$ cat src/rtl/UART_pkg.sv
// UART_pkg: shared UART state encodings for the receiver, transmitter and tx arbiter.
package UART_pkg;

   typedef enum logic [1:0] {IDLE, START, WAIT_BUSY, WAIT_DONE} arb_state_t;
   typedef enum logic [1:0] {RX_IDLE, RX_START, RX_DATA, RX_STOP} rx_state_t;
   typedef enum logic [1:0] {TX_IDLE, TX_START, TX_DATA, TX_STOP} tx_state_t;

endpackage

$ cat src/rtl/rr_pick.sv
// rr_pick: combinational round-robin search, first valid index above last_grant with wrap.
module rr_pick #(
   parameter int N = 3,
   localparam int W = $clog2(N)
) (
   input  logic [N-1:0] valid,
   input  logic [W-1:0] last_grant,
   output logic [W-1:0] win,
   output logic         any_valid
);

   logic [W-1:0] idx;

   // scan from farthest to nearest so the nearest valid index is written last
   always_comb begin
      win = '0;
      idx = '0;
      for (int i = N; i >= 1; i--) begin
         idx = W'((int'(last_grant) + i) % N);
         if (valid[idx]) win = idx;
      end
   end

   assign any_valid = |valid;

endmodule

$ cat src/rtl/uart_tx_arbiter.sv
// uart_tx_arbiter: round-robin sharing of one UART transmitter among NUM_REQ byte sources,
// with a busy-rise watchdog that raises a sticky err_timeout.
module uart_tx_arbiter
   import UART_pkg::*;
#(
   parameter int NUM_REQ      = 3,
   parameter int BUSY_TIMEOUT = 16,
   localparam int GW = $clog2(NUM_REQ)
) (
   input  logic                    clk,
   input  logic                    rst,
   input  logic [NUM_REQ-1:0]      req_valid,
   input  logic [NUM_REQ-1:0][7:0] req_data,
   output logic [NUM_REQ-1:0]      req_ready,
   output logic [7:0]              Tx_Data,
   output logic                    tx_send,
   input  logic                    tx_busy,
   output logic [GW-1:0]           grant_id,
   output logic                    err_timeout,
   output arb_state_t              Arb_state_out
);

   localparam int CW = $clog2(BUSY_TIMEOUT + 1);

   arb_state_t    state;
   logic [GW-1:0] last_grant;
   logic [GW-1:0] win;
   logic          any;
   logic [CW-1:0] cnt;
   logic          accept;

   rr_pick #(.N(NUM_REQ)) u_pick (
      .valid      (req_valid),
      .last_grant (last_grant),
      .win        (win),
      .any_valid  (any)
   );

   // rst gates the grant so req_ready is low for the whole reset interval
   assign accept = rst && state == IDLE && any && !tx_busy;

   always_comb begin
      req_ready = '0;
      if (accept) req_ready[win] = 1'b1;
   end

   assign Arb_state_out = state;

   always_ff @(posedge clk or negedge rst) begin
      if (!rst) begin
         state       <= IDLE;
         tx_send     <= 1'b0;
         Tx_Data     <= 8'h00;
         grant_id    <= '0;
         last_grant  <= GW'(NUM_REQ - 1);
         err_timeout <= 1'b0;
         cnt         <= '0;
      end else begin
         case (state)
            IDLE: if (accept) begin
               Tx_Data    <= req_data[win];
               grant_id   <= win;
               last_grant <= win;
               tx_send    <= 1'b1;
               state      <= START;
            end
            START: begin
               tx_send <= 1'b0;
               cnt     <= '0;
               state   <= WAIT_BUSY;
            end
            WAIT_BUSY: if (tx_busy) begin
               cnt   <= '0;
               state <= WAIT_DONE;
            end else begin
               cnt <= (cnt == CW'(BUSY_TIMEOUT)) ? cnt : cnt + 1'b1;
               if (cnt == CW'(BUSY_TIMEOUT - 1)) begin
                  err_timeout <= 1'b1;
                  state       <= IDLE;
               end
            end
            WAIT_DONE: if (!tx_busy) state <= IDLE;
            default: state <= IDLE;
         endcase
      end
   end

endmodule

$ cat config.mk
export PLATFORM = ihp-sg13g2
export DESIGN_NAME = uart_tx_arbiter
export DESIGN_NICKNAME = d
export VERILOG_FILES = /design/src/rtl/UART_pkg.sv /design/src/rtl/rr_pick.sv /design/src/rtl/uart_tx_arbiter.sv
export SDC_FILE = /design/constraint.sdc
export NUM_CORES = 1
export LEC_CHECK = 0
export ABC_CLOCK_PERIOD_IN_PS = 1000
export BUFFER_PORTS_ARGS = -buffer_cell sg13g2_buf_2
export CORE_MARGIN = 18
export CORE_UTILIZATION = 30
export CTS_BUF_LIST = sg13g2_buf_8
export CTS_CLUSTER_SIZE = 5
export DETAILED_ROUTE_END_ITERATION = 6
export PLACE_DENSITY = 0.65
export SYNTH_ARGS = -nofsm -noshare
export SYNTH_HDL_FRONTEND = slang
export SYNTH_SLANG_ARGS = --single-unit
$ cat constraint.sdc
create_clock -name clk -period 1 [get_ports clk]
set_input_delay 0.15 -clock clk [delete_from_list [all_inputs] [get_ports clk]]
set_output_delay 0.15 -clock clk [all_outputs]
set_load 0.01 [all_outputs]
Yosys cells after proc, flatten, opt, wreduce, memory -nomap -nowiden
Cells that the tools add are included.
{"block": "totals", "in_bits": 30, "out_inout_bits": 17, "word_cells": 67, "regBits": 21}
{"block": "classes", "n_addsub": 4, "n_eq_ne": 9, "n_lt_le_gt_ge": 5, "bitwise": 1, "n_div": 3, "reduce_logical": 14, "n_mux": 24}
{"cell": "remainder unit 32 x 3 -> 32 bit (second input constant)", "count": 3}
{"cell": "binary-select mux 8 bit (select 2 bit)", "count": 1}
{"cell": "2-to-1 mux 2 bit", "count": 7}
{"cell": "< comparator 2 x 3 -> 1 bit (second input constant)", "count": 4}
{"cell": "2-to-1 mux 5 bit", "count": 2}
{"cell": "one-hot mux 5 bit (2 select lines)", "count": 1}
{"cell": "2-to-1 mux 8 bit", "count": 1}
{"cell": "one-hot mux 2 bit (4 select lines)", "count": 1}
{"cell": "adder 2 x 2 -> 3 bit (second input constant)", "count": 2}
{"cell": "binary-select mux 1 bit (select 2 bit)", "count": 3}
{"cell": "!= test 3 bit (second input constant)", "count": 2}
{"cell": "AND reduction 2 bit", "count": 3}
{"cell": "AND reduction 3 bit", "count": 2}
{"cell": "adder 5 x 1 -> 5 bit (second input constant)", "count": 1}
{"cell": "== test 5 x 4 -> 1 bit (second input constant)", "count": 1}
{"cell": "== test 5 bit (second input constant)", "count": 1}
{"cell": "2-to-1 mux 1 bit", "count": 5}
{"cell": "== test 2 bit (second input constant)", "count": 2}
{"cell": "logical AND 1 bit", "count": 4}
{"cell": "!= test 2 bit (second input constant)", "count": 2}
{"cell": "nonzero test 2 bit", "count": 2}
{"cell": "adder 2 x 1 -> 3 bit (second input constant)", "count": 1}
{"cell": "2-to-1 mux 3 bit", "count": 1}
{"cell": "OR reduction 3 bit", "count": 1}
{"cell": "7 further kinds", "count": 7}

Logic depth before layout (Yosys ltp)
Gate-level depths: netlist of the first run.
{"block": "logic_depth", "ltp_word": 12, "mapped_depth": 7, "mapped_depth_nobuf": 5}

Cells and area by module
From an unflattened synthesis of the first run, not the netlist that was laid out.
{"block": "unflattened", "hier_cells": 133, "area_unflattened_um2": 2146.0}
{"mod": "uart_tx_arbiter", "cells_each": 123, "area_per_inst_um2": 2051.7, "seq_area_each_um2": 979.8, "n_inst": 1}
{"mod": "rr_pick", "cells_each": 10, "area_per_inst_um2": 94.3, "seq_area_each_um2": 0.0, "n_inst": 1}

Worst setup path after synthesis of the first run
Ideal clock, no wire load.
{"block": "synth_timing", "path_kind": "flip-flop to flip-flop", "startpoint": "register state[1], in the netlist Arb_state_out[1]", "endpoint": "register Tx_Data[2]", "stages_incl_launch_ff": 8, "arrival_ns": 0.940, "n_path_buf": 2, "setup_time_ns": 0.138, "required_ns": 0.862, "slack_ns": -0.078, "period_less_slack_ns": 1.078, "path_cell_list": "dfrbpq_1 nor2_2 and3_1 buf_4 nor2b_2 buf_4 nor2_1 a221oi_1"}
{"block": "synth_between", "elab_chain_len": 5}
{"element": "start: declaration", "line_no": "uart_tx_arbiter.sv:25", "source": "arb_state_t state;"}
{"element": "start signal: assignment", "line_no": "uart_tx_arbiter.sv:51", "source": "state <= IDLE;"}
{"element": "start signal: assignment", "line_no": "uart_tx_arbiter.sv:65", "source": "state <= START;"}
{"element": "start signal: assignment", "line_no": "uart_tx_arbiter.sv:70", "source": "state <= WAIT_BUSY;"}
{"element": "zero test 2 bit (*)", "line_no": "uart_tx_arbiter.sv:40, uart_tx_arbiter.sv:59"}
{"element": "logical AND 1 bit (3 in series)", "line_no": "uart_tx_arbiter.sv:40", "source": "assign accept = rst && state == IDLE && any && !tx_busy;"}
{"element": "AND reduction 2 bit (no source line) (*)"}
{"element": "end signal: assignment", "line_no": "uart_tx_arbiter.sv:61", "source": "Tx_Data <= req_data[win];"}
{"element": "end: declaration", "line_no": "uart_tx_arbiter.sv:15", "source": "output logic [7:0] Tx_Data,"}
Mark *: on every way between the ends. The rest lies on a longest branch, timed or not.
A chain may end at the register's enable or synchronous reset.

==> results.py, run 1 <==
metrics = {
    "sta": {
        "worst_slack_ns": -0.05114,
        "slew_headroom_pct": 92.28,
        "finalHoldViolations": 0,
        "period_share_pct": 105.1,
        "drv_fanout": 0,
        "tightest_slew_ns": 0.1937,
        "rsz0062_at_grt": "yes",
        "slew_viol_final": 0,
        "fin_crit_ns": 1.051,
        "max_clock_freq_mhz": 951.3,
        "setup_viol": 7,
        "skew_ns": 0.0008134,
    },
    "cts": {
        "cts_buffer_depth": 2,
        "cts_tree": "done",
        "cts_num_sinks": 20,
        "clock_latency_ns": 0.14,
        "root_buffer": "buf_8",
        "numCtsBuffers": 5,
        "htreeDepth": 2,
        "hold_buffers": 0,
        "clkTransAtPathRegs_ns": 0.03,
    },
    "routing": {
        "post-route-drc-count": 0,
        "vias_per_cell": 5.543,
        "drtPass1Iterations": 4,
        "avgRoutedWirePerCell_um": 22.56,
        "num_vias": 1214,
        "drt_iter0_markers": 68,
        "antenna_left": 0,
        "postRouteWirelength_mm": 4.940,
    },
    "power": {
        "power_switching_share_pct": 25.88,
        "p_int_mw": 2.340,
        "combinationalPowerShare_pct": 30.9,
        "power.density_nw_per_um2": 1095,
        "ir_worst_vdd_mv": 6.267,
        "power.leakage_nw": 241.5,
        "seqPwrFrac_pct": 50.4,
        "netSwitchingPower_mw": 0.8171,
        "clkPwrFrac_pct": 18.7,
    },
    "global_routing": {
        "grt_antenna_before_repair": 0,
        "grt_pass1_wl_mm": 7.639,
        "grt_max_degree": 9,
        "grt_pass1_vias": 1244,
        "gr-total-overflow": 0,
        "grt_usage_pct": 4.881,
    },
    "yosys": {
        "muxShareOfSynthArea_pct": 0,
        "synth_top_area_cell": "dfrbpq_1",
        "synth_xor_area_share_pct": 0,
        "yosys.area_share.simple_pct": 22.45,
        "netlist_area_um2": 2045,
        "synth_nets": 167,
        "synth_comb_area_leader": "compound AO/OA/AOI/OAI gates",
        "synth_commonest_cells": "o21ai_1 (22), dfrbpq_1 (20), inv_1 (15), nor2_1 (14)",
        "yosysWarningCount": 1,
        "yosysTopAreaCellShare_pct": 47.92,
        "synth_most_common_cell": "o21ai_1",
        "synthCells": 137,
        "synth_cell_types": 24,
        "synth.area.top_cells": "dfrbpq_1 (48%), o21ai_1 (9.8%), a221oi_1 (7.1%)",
        "synth-seq-area-share_pct": 47.92,
        "ys.flop_type": "dfrbpq_1",
        "synth_compound_area_share_pct": 22.62,
        "syn_area_per_cell_um2": 14.93,
        "ys_ff_latch": 20,
    },
    "placement": {
        "gp_congestion": 0.4601,
        "hpwl_mm": 3.959,
        "dp_slack_ns": -0.05283,
        "port_buffers": 46,
    },
    "critical_path": {
        "max_stage_delay_ns": 0.19,
        "crit_fanout": 3,
        "crit_slowest_cell": "dfrbpq_2",
        "path_cells": "and2_2 -> buf_2 -> nor2b_2 -> or3_1 -> and3_1 -> buf_2",
        "cp.required_ns": 0.85,
        "critPathLaunchType": "register",
        "critPathMostFrequentCell": "buf_2",
        "end_kind": "primary output",
        "arrival_ns": 0.90,
        "critical_path_class": "reg -> out",
    },
    "hold_path": {
        "hold_class": "in -> reg",
    },
    "status": {
        "violations": "setup timing",
        "status": "finished with violations",
    },
    "finish": {
        "postLayoutCoreUtil_pct": 44.28,
        "nets": 249,
        "synthToLayoutAreaGrowth_pct": 41.08,
        "final-seq-area_um2": 985.2,
        "final_layout_size_suffix_gt1_share_pct": 33.33,
        "nFillCells": 419,
        "multi_input_area_um2": 939.9,
        "diodes": 0,
    },
    "die": {
        "initial_core_util_pct": 31.38,
        "num_rows": 21,
        "die_height_um": 118.6,
        "io_pins": 47,
        "dieArea_um2": 14060,
        "taps": 0,
        "die_width_um": 118.6,
        "core_area_um2": 6516,
    },
    "run": {
        "max-cap-violations": 0,
    },
}
cells by family after synthesis:
kind of cell           after synthesis
AOI/OAI and AO/OA                   44
DFF                                 20
buffers and inverters               21
and+or+nand+nor                     52
sequential cells by signal (all words and copies together), names as in the netlist:
name,flops
Tx_Data,8
cnt,5
Arb_state_out,2
grant_id,2
err_timeout,1
last_grant,1
tx_send,1
metal layers:
metal / routed length, µm / track usage (%) / vias up / share of wire (%)
Metal4: 97 / 0 / 0 / 2.0
Metal3: 2387 / 8.367 / 21 / 48
Metal5: 0 / 0 / - / 0
Metal1: - / - / 661 / -
Metal2: 2455 / 11.53 / 532 / 50
through the flow:
stage               std cells   TNS, ns  instance area, µm²  hold slack (ns)  power, mW
finish                    219   -0.1357                2885           0.1889      3.158
global route              219   -0.9460                2885           0.1828      3.332
CTS                       219   -0.1595                2874           0.1807      3.166
detailed placement        206   -0.2851                2687           0.2871      2.521
global placement          206  -0.03120                2687           0.2877      2.507
floorplan                 137  -0.02094                2077           0.2470      2.072
power groups by stage:
stage | combinational, mW | clock [mW] | sequential (mW)
5_1_grt | 1.08 | 0.637 | 1.62
6_report | 0.976 | 0.592 | 1.59
3_3_place_gp | 0.913 | 0 | 1.59
4_1_cts | 0.966 | 0.608 | 1.59
3_5_place_dp | 0.924 | 0 | 1.60
2_1_floorplan | 0.407 | 0 | 1.66
path summary, 6_finish.rpt:
kind | start | end | slack (ns) | cells past startpoint
worst max-delay path | grant_id[0]$_DFFE_PN0P_ | req_ready[0] | -0.05 | 6
worst min-delay path | req_data[8] | Tx_Data[0]$_DFFE_PN0P_ | 0.19 | 3
worst max register to register | grant_id[0]$_DFFE_PN0P_ | Tx_Data[1]$_DFFE_PN0P_ | -0.02 | 6
worst min register to register | tx_send$_DFFE_PN0P_ | tx_send$_DFFE_PN0P_ | 0.29 | 2
max in group asynchronous | rst | Tx_Data[7]$_DFFE_PN0P_ | 0.22 | 4
min in group asynchronous | rst | cnt[2]$_DFFE_PN0P_ | 0.37 | 2
worst max-delay path: cells and delay by family, from the launching register on:
kind | cells | cell delay, ns
AND/OR/NAND/NOR | 4 | 0.41
flip-flops | 1 | 0.19
buffers and inverters | 2 | 0.17
cell type report:
class	instances	share of cell area, %
clock buffers	5	4.088
clock inverters	2	0.3774
inverters	15	2.830
multi-input cells	96	32.58
flip-flops and latches	20	34.15
repair buffers	81	25.97
cells in the final DEF (no fill, tap or decap):
cell type	synthesis	final
a21o_1	1	1
a21oi_1	8	8
a221oi_1	10	10
a22oi_1	3	3
and2_1	1	1
and2_2	1	1
and3_1	3	2
and3_2	0	1
buf_1	2	25
buf_2	2	50
buf_4	2	3
buf_8	0	8
dfrbpq_1	20	17
dfrbpq_2	0	3
inv_1	15	17
nand2_1	8	8
nand2b_1	2	2
nand3_1	2	2
nor2_1	14	10
nor2_2	1	5
nor2b_1	4	3
nor2b_2	1	2
nor3_1	1	1
nor4_1	3	3
o21ai_1	22	22
or2_1	10	10
or3_1	1	1
what timing repair did:
item | CTS | global route
setup buffers | 7 | 1
pin swaps | 18 | 2
hold endpoints to repair | 0 | 0
resized for setup | 6 | 4
setup endpoints to repair | 11 | 14
(Power assumes the default switching activity.)
==> inputs of run 2 (changes only) <==
--- a/config.mk
+++ b/config.mk
@@ -5,14 +5,16 @@
 export SDC_FILE = /design/constraint.sdc
 export NUM_CORES = 1
 export LEC_CHECK = 0
-export ABC_CLOCK_PERIOD_IN_PS = 1000
+export ABC_CLOCK_PERIOD_IN_PS = 1100
 export BUFFER_PORTS_ARGS = -buffer_cell sg13g2_buf_2
+export CELL_PAD_IN_SITES_DETAIL_PLACEMENT = 1
+export CELL_PAD_IN_SITES_GLOBAL_PLACEMENT = 2
 export CORE_MARGIN = 18
 export CORE_UTILIZATION = 30
 export CTS_BUF_LIST = sg13g2_buf_8
 export CTS_CLUSTER_SIZE = 5
 export DETAILED_ROUTE_END_ITERATION = 6
-export PLACE_DENSITY = 0.65
+export PLACE_DENSITY = 0.91
 export SYNTH_ARGS = -nofsm -noshare
 export SYNTH_HDL_FRONTEND = slang
 export SYNTH_SLANG_ARGS = --single-unit
==> constraint.sdc (replaced) <==
create_clock -name clk -period 1.1 [get_ports clk]
set_input_delay 0.165 -clock clk [delete_from_list [all_inputs] [get_ports clk]]
set_output_delay 0.165 -clock clk [all_outputs]
set_load 0.01 [all_outputs]
==> results.py, run 2 (synthesized netlist as in run 1, its figures left out) <==
metrics = {
    "status": {
        "status": "finished clean",
    },
    "global_routing": {
        "grt_max_degree": 9,
        "grt_pass1_vias": 1265,
        "grt_usage_pct": 5.423,
        "grt_pass1_wl_mm": 8.344,
        "gr-total-overflow": 0,
        "grt_antenna_before_repair": 0,
    },
    "power": {
        "power.leakage_nw": 228.8,
        "ir_worst_vdd_mv": 3.477,
        "power.density_nw_per_um2": 1022,
    },
    "die": {
        "initial_core_util_pct": 31.38,
        "core_area_um2": 6516,
        "dieArea_um2": 14060,
        "io_pins": 47,
        "num_rows": 21,
        "die_width_um": 118.6,
        "die_height_um": 118.6,
        "taps": 0,
    },
    "critical_path": {
        "critPathLaunchType": "register",
        "end_kind": "primary output",
        "r2r_slack_ns": 0.09,
        "crit_fanout": 4,
        "critical_path_class": "reg -> out",
        "worstRegToRegCells": 6,
        "arrival_ns": 0.89,
        "crit-reg2reg-launch": "Arb_state_out[0]$_DFFE_PN0P_",
        "cp.required_ns": 0.94,
        "r2r_end": "Tx_Data[1]$_DFFE_PN0P_",
    },
    "sta": {
        "drv_fanout": 0,
        "max_clock_freq_mhz": 948.9,
        "period_share_pct": 95.80,
        "skew_ns": 0.003204,
        "slew_headroom_pct": 91.34,
        "slew_viol_final": 0,
        "hold_slack_ns": 0.1995,
        "tightest_slew_ns": 0.2173,
        "finalHoldViolations": 0,
        "fin_crit_ns": 1.054,
        "setup_viol": 0,
        "worst_slack_ns": 0.04617,
        "setup_tns_ns": 0,
    },
    "finish": {
        "multi_input_area_um2": 929.0,
        "synthToLayoutAreaGrowth_pct": 33.90,
        "final-seq-area_um2": 985.2,
        "final_cell_mix": "buf_2 (52), o21ai_1 (22), buf_1 (19), dfrbpq_1 (17), inv_1 (15)",
        "nets": 240,
        "nFillCells": 495,
        "final_layout_size_suffix_gt1_share_pct": 32.21,
        "diodes": 0,
        "top_register": "Tx_Data",
        "stdcell_count": 208,
        "postLayoutCoreUtil_pct": 42.02,
        "largestRegisters": "Tx_Data x8, cnt x5",
        "largest_reg_flops": 8,
        "layout_commonest_cell": "buf_2",
    },
    "placement": {
        "dp_slack_ns": -0.02288,
        "port_buffers": 46,
        "hpwl_mm": 4.408,
        "gp_congestion": 0.5839,
        "dp_cells": 196,
    },
    "routing": {
        "drt_iter0_markers": 106,
        "post-route-drc-count": 0,
        "antenna_left": 0,
        "num_vias": 1211,
        "postRouteWirelength_mm": 5.344,
        "vias_per_cell": 5.822,
        "drtPass1Iterations": 4,
        "avgRoutedWirePerCell_um": 25.69,
    },
    "hold_path": {
        "hold_class": "in -> reg",
        "holdPathEnd": "Tx_Data[0]$_DFFE_PN0P_",
        "hp-start": "req_data[8]",
        "hold-path-cell-count": 3,
    },
    "cts": {
        "clock_latency_ns": 0.14,
        "cts_buffer_depth": 2,
        "root_buffer": "buf_8",
        "numCtsBuffers": 5,
        "cts_num_sinks": 20,
        "cts_tree": "done",
        "clkTransAtPathRegs_ns": 0.03,
        "htreeDepth": 2,
        "hold_buffers": 0,
    },
    "run": {
        "max-cap-violations": 0,
    },
}
[run 2: worst max path at each step]
stage                        endpoint                    startpoint  slack (ns)  depth (start not counted)
4_1_cts                  req_ready[0]  Arb_state_out[1]$_DFFE_PN0P_      0.0004                          5
3_5_place_dp   Tx_Data[5]$_DFFE_PN0P_  Arb_state_out[1]$_DFFE_PN0P_       -0.02                          6
5_1_grt                  req_ready[0]  Arb_state_out[0]$_DFFE_PN0P_      -0.002                          5
3_3_place_gp   Tx_Data[3]$_DFFE_PN0P_  Arb_state_out[1]$_DFFE_PN0P_        0.08                          6
2_1_floorplan  Tx_Data[2]$_DFFE_PN0P_  Arb_state_out[1]$_DFFE_PN0P_        0.02                          7
6_report                 req_ready[1]  Arb_state_out[0]$_DFFE_PN0P_        0.05                          5
[run 2: final cells by class]
cell class                 count  area share, %
clock buffer                   5          4.307
multi-input combinational     96          33.93
timing repair buffer          72          22.80
inverter                      15          2.982
sequential                    20          35.98
[run 2: metal layers]
layer | GRT usage (%) | wire length [µm] | vias up
Metal2 | 13.84 | 2897 | 556
Metal5 | 0 | 0 | -
Metal4 | 0 | 46 | 0
Metal3 | 8.520 | 2400 | 18
Metal1 | - | - | 637
[run 2: critical path, stage by stage, from the launching register on]
cell,delay (ns)
dfrbpq_2,0.18
nor2_2,0.09
and3_2,0.18
nand2_2,0.05
a221oi_1,0.11
buf_2,0.13
[run 2: timing repair]
item,4_1_cts,5_1_grt
setup buffers,0,7
endpoints found under the hold margin,0,0
pin swaps,0,4
gates resized for setup,3,8
setup endpoints to repair,11,11
cloned,0,0
[run 2: report_power, final]
| part | total (mW) | internal [mW] | switching [mW] |
|---|---|---|---|
| Clock | 0.520 | 0.334 | 0.185 |
| Sequential | 1.46 | 1.35 | 0.113 |
| Combinational | 0.815 | 0.374 | 0.441 |
| Total | 2.80 | 2.06 | 0.740 |
[run 2: metrics by stage]
stage	cell area, µm²	power, mW
3_3_place_gp	2544	2.207
4_1_cts	2667	2.768
2_1_floorplan	2045	1.857
5_1_grt	2738	2.970
6_report	2738	2.799
3_5_place_dp	2544	2.248
==> inputs of run 3 (changes only) <==
--- a/config.mk
+++ b/config.mk
@@ -10,11 +10,11 @@
 export CELL_PAD_IN_SITES_DETAIL_PLACEMENT = 1
 export CELL_PAD_IN_SITES_GLOBAL_PLACEMENT = 2
 export CORE_MARGIN = 18
-export CORE_UTILIZATION = 30
+export CORE_UTILIZATION = 31
 export CTS_BUF_LIST = sg13g2_buf_8
 export CTS_CLUSTER_SIZE = 5
 export DETAILED_ROUTE_END_ITERATION = 6
-export PLACE_DENSITY = 0.91
+export PLACE_DENSITY = 0.93
 export SYNTH_ARGS = -nofsm -noshare
 export SYNTH_HDL_FRONTEND = slang
 export SYNTH_SLANG_ARGS = --single-unit
==> results.py, run 3 (synthesized netlist as in run 1, its figures left out) <==
metrics = {
    "finish": {
        "synthToLayoutAreaGrowth_pct": 33.54,
        "largestRegisters": "Tx_Data x8, cnt x5",
        "top_register": "Tx_Data",
        "largest_reg_flops": 8,
        "nets": 237,
        "final_layout_size_suffix_gt1_share_pct": 32.68,
        "final_cell_mix": "buf_2 (49), o21ai_1 (22), buf_1 (18), dfrbpq_1 (16), inv_1 (15)",
        "layout_commonest_cell": "buf_2",
        "diodes": 0,
        "stdcell_area_um2": 2731,
        "postLayoutCoreUtil_pct": 42.66,
    },
    "critical_path": {
        "crit_fanout": 4,
        "crit_slowest_cell": "dfrbpq_2",
        "path_buf_inv": 2,
        "crit_family": "simple AND/OR/NAND/NOR gates",
        "end_kind": "primary output",
        "max_stage_delay_ns": 0.19,
        "arrival_ns": 0.86,
        "critPathLaunchType": "register",
        "path_cells": "nor2_2 -> and3_2 -> buf_1 -> and3_1 -> buf_2",
        "critical_path_class": "reg -> out",
        "cp.required_ns": 0.94,
    },
    "sta": {
        "fin_crit_ns": 1.027,
        "tightest_slew_ns": 0.2088,
        "max_clock_freq_mhz": 973.3,
        "setup_tns_ns": 0,
        "drv_fanout": 0,
        "skew_ns": 0.0006469,
        "setup_viol": 0,
        "period_share_pct": 93.41,
        "worst_slack_ns": 0.07253,
        "slew_viol_final": 0,
        "slew_headroom_pct": 91.67,
        "finalHoldViolations": 0,
        "rsz0062_at_grt": "yes",
    },
    "placement": {
        "gp_congestion": 0.5743,
        "place_area_um2": 2547,
        "dp_slack_ns": -0.06059,
        "hpwl_mm": 4.356,
        "port_buffers": 46,
    },
    "global_routing": {
        "grt_antenna_before_repair": 0,
        "grt_max_degree": 9,
        "grt_pass1_wl_mm": 8.179,
        "gr-total-overflow": 0,
        "grt_pass1_vias": 1297,
        "grt_usage_pct": 5.390,
    },
    "routing": {
        "num_vias": 1187,
        "drt_iter0_markers": 77,
        "routed-wl-metal3_mm": 2.496,
        "top_layer_used": "Metal4",
        "antenna_left": 0,
        "drtPass1Iterations": 4,
        "post-route-drc-count": 0,
        "vias_per_cell": 5.790,
        "metal2_length_mm": 2.603,
        "postRouteWirelength_mm": 5.247,
        "routed-wl-metal4_um": 147,
        "avgRoutedWirePerCell_um": 25.60,
    },
    "die": {
        "die_width_um": 117.2,
        "io_pins": 47,
        "initial_core_util_pct": 31.94,
        "num_rows": 21,
        "die_height_um": 117.2,
        "core_area_um2": 6401,
        "dieArea_um2": 13740,
        "taps": 0,
    },
    "cts": {
        "numCtsBuffers": 5,
        "hold_buffers": 0,
        "root_buffer": "buf_8",
        "cts_tree": "done",
        "cts_buffer_depth": 2,
        "clkTransAtPathRegs_ns": 0.03,
        "cts_num_sinks": 20,
        "clock_latency_ns": 0.14,
        "htreeDepth": 2,
    },
    "power": {
        "power.total_mw": 2.790,
        "power.leakage_nw": 222.8,
        "power.density_nw_per_um2": 1022,
        "ir_worst_vdd_mv": 9.064,
    },
    "hold_path": {
        "hold_class": "in -> reg",
    },
    "run": {
        "max-cap-violations": 0,
    },
    "status": {
        "status": "finished clean",
    },
}
[run 3: path summary, 6_finish.rpt]
check                      depth (start not counted)  slack [ns]                         start                     end
max in group asynchronous                          4        0.28                           rst     tx_send$_DFFE_PN0P_
max reg2reg                                        6        0.08     last_grant[1]$_DFFE_PN1P_  Tx_Data[3]$_DFFE_PN0P_
max                                                5        0.07  Arb_state_out[0]$_DFFE_PN0P_            req_ready[0]
min                                                3        0.20                  req_data[12]  Tx_Data[4]$_DFFE_PN0P_
min in group asynchronous                          2        0.34                           rst  Tx_Data[7]$_DFFE_PN0P_
min reg2reg                                        2        0.29           tx_send$_DFFE_PN0P_     tx_send$_DFFE_PN0P_
[run 3: layout make-up]
class	instances	area, µm²
fill	481	3671
multi-input combinational	96	939.9
sequential	20	987.0
clock buffer	5	117.9
timing repair buffer	69	604.2
inverter	15	81.65
[run 3: stage by stage]
step	hold WS [ns]	cells
5_1_grt	0.2018	205
6_report	0.2025	205
3_5_place_dp	0.2862	197
4_1_cts	0.1973	202
3_3_place_gp	0.2814	197
2_1_floorplan	0.2620	137
[run 3: layer usage]
layer   global-route usage, %  vias up
Metal1                      -      630
Metal2                  12.77      534
Metal3                  9.171       23
Metal4                0.06978        0
Metal5                      0        -
[run 3: worst min-delay path: stages]
cell	delay, ns
buf_2	0.06
inv_1	0.03
a221oi_1	0.06
[run 3: what timing repair did]
item                       CTS  global route
gates resized for setup      3            11
pin swaps                    0             6
setup buffers                0             3
setup endpoints to repair    5            12
[run 3: report_power, final]
| part | switching [mW] | internal (mW) |
|---|---|---|
| sequential | 0.118 | 1.35 |
| combinational | 0.440 | 0.365 |
| clock | 0.180 | 0.334 |
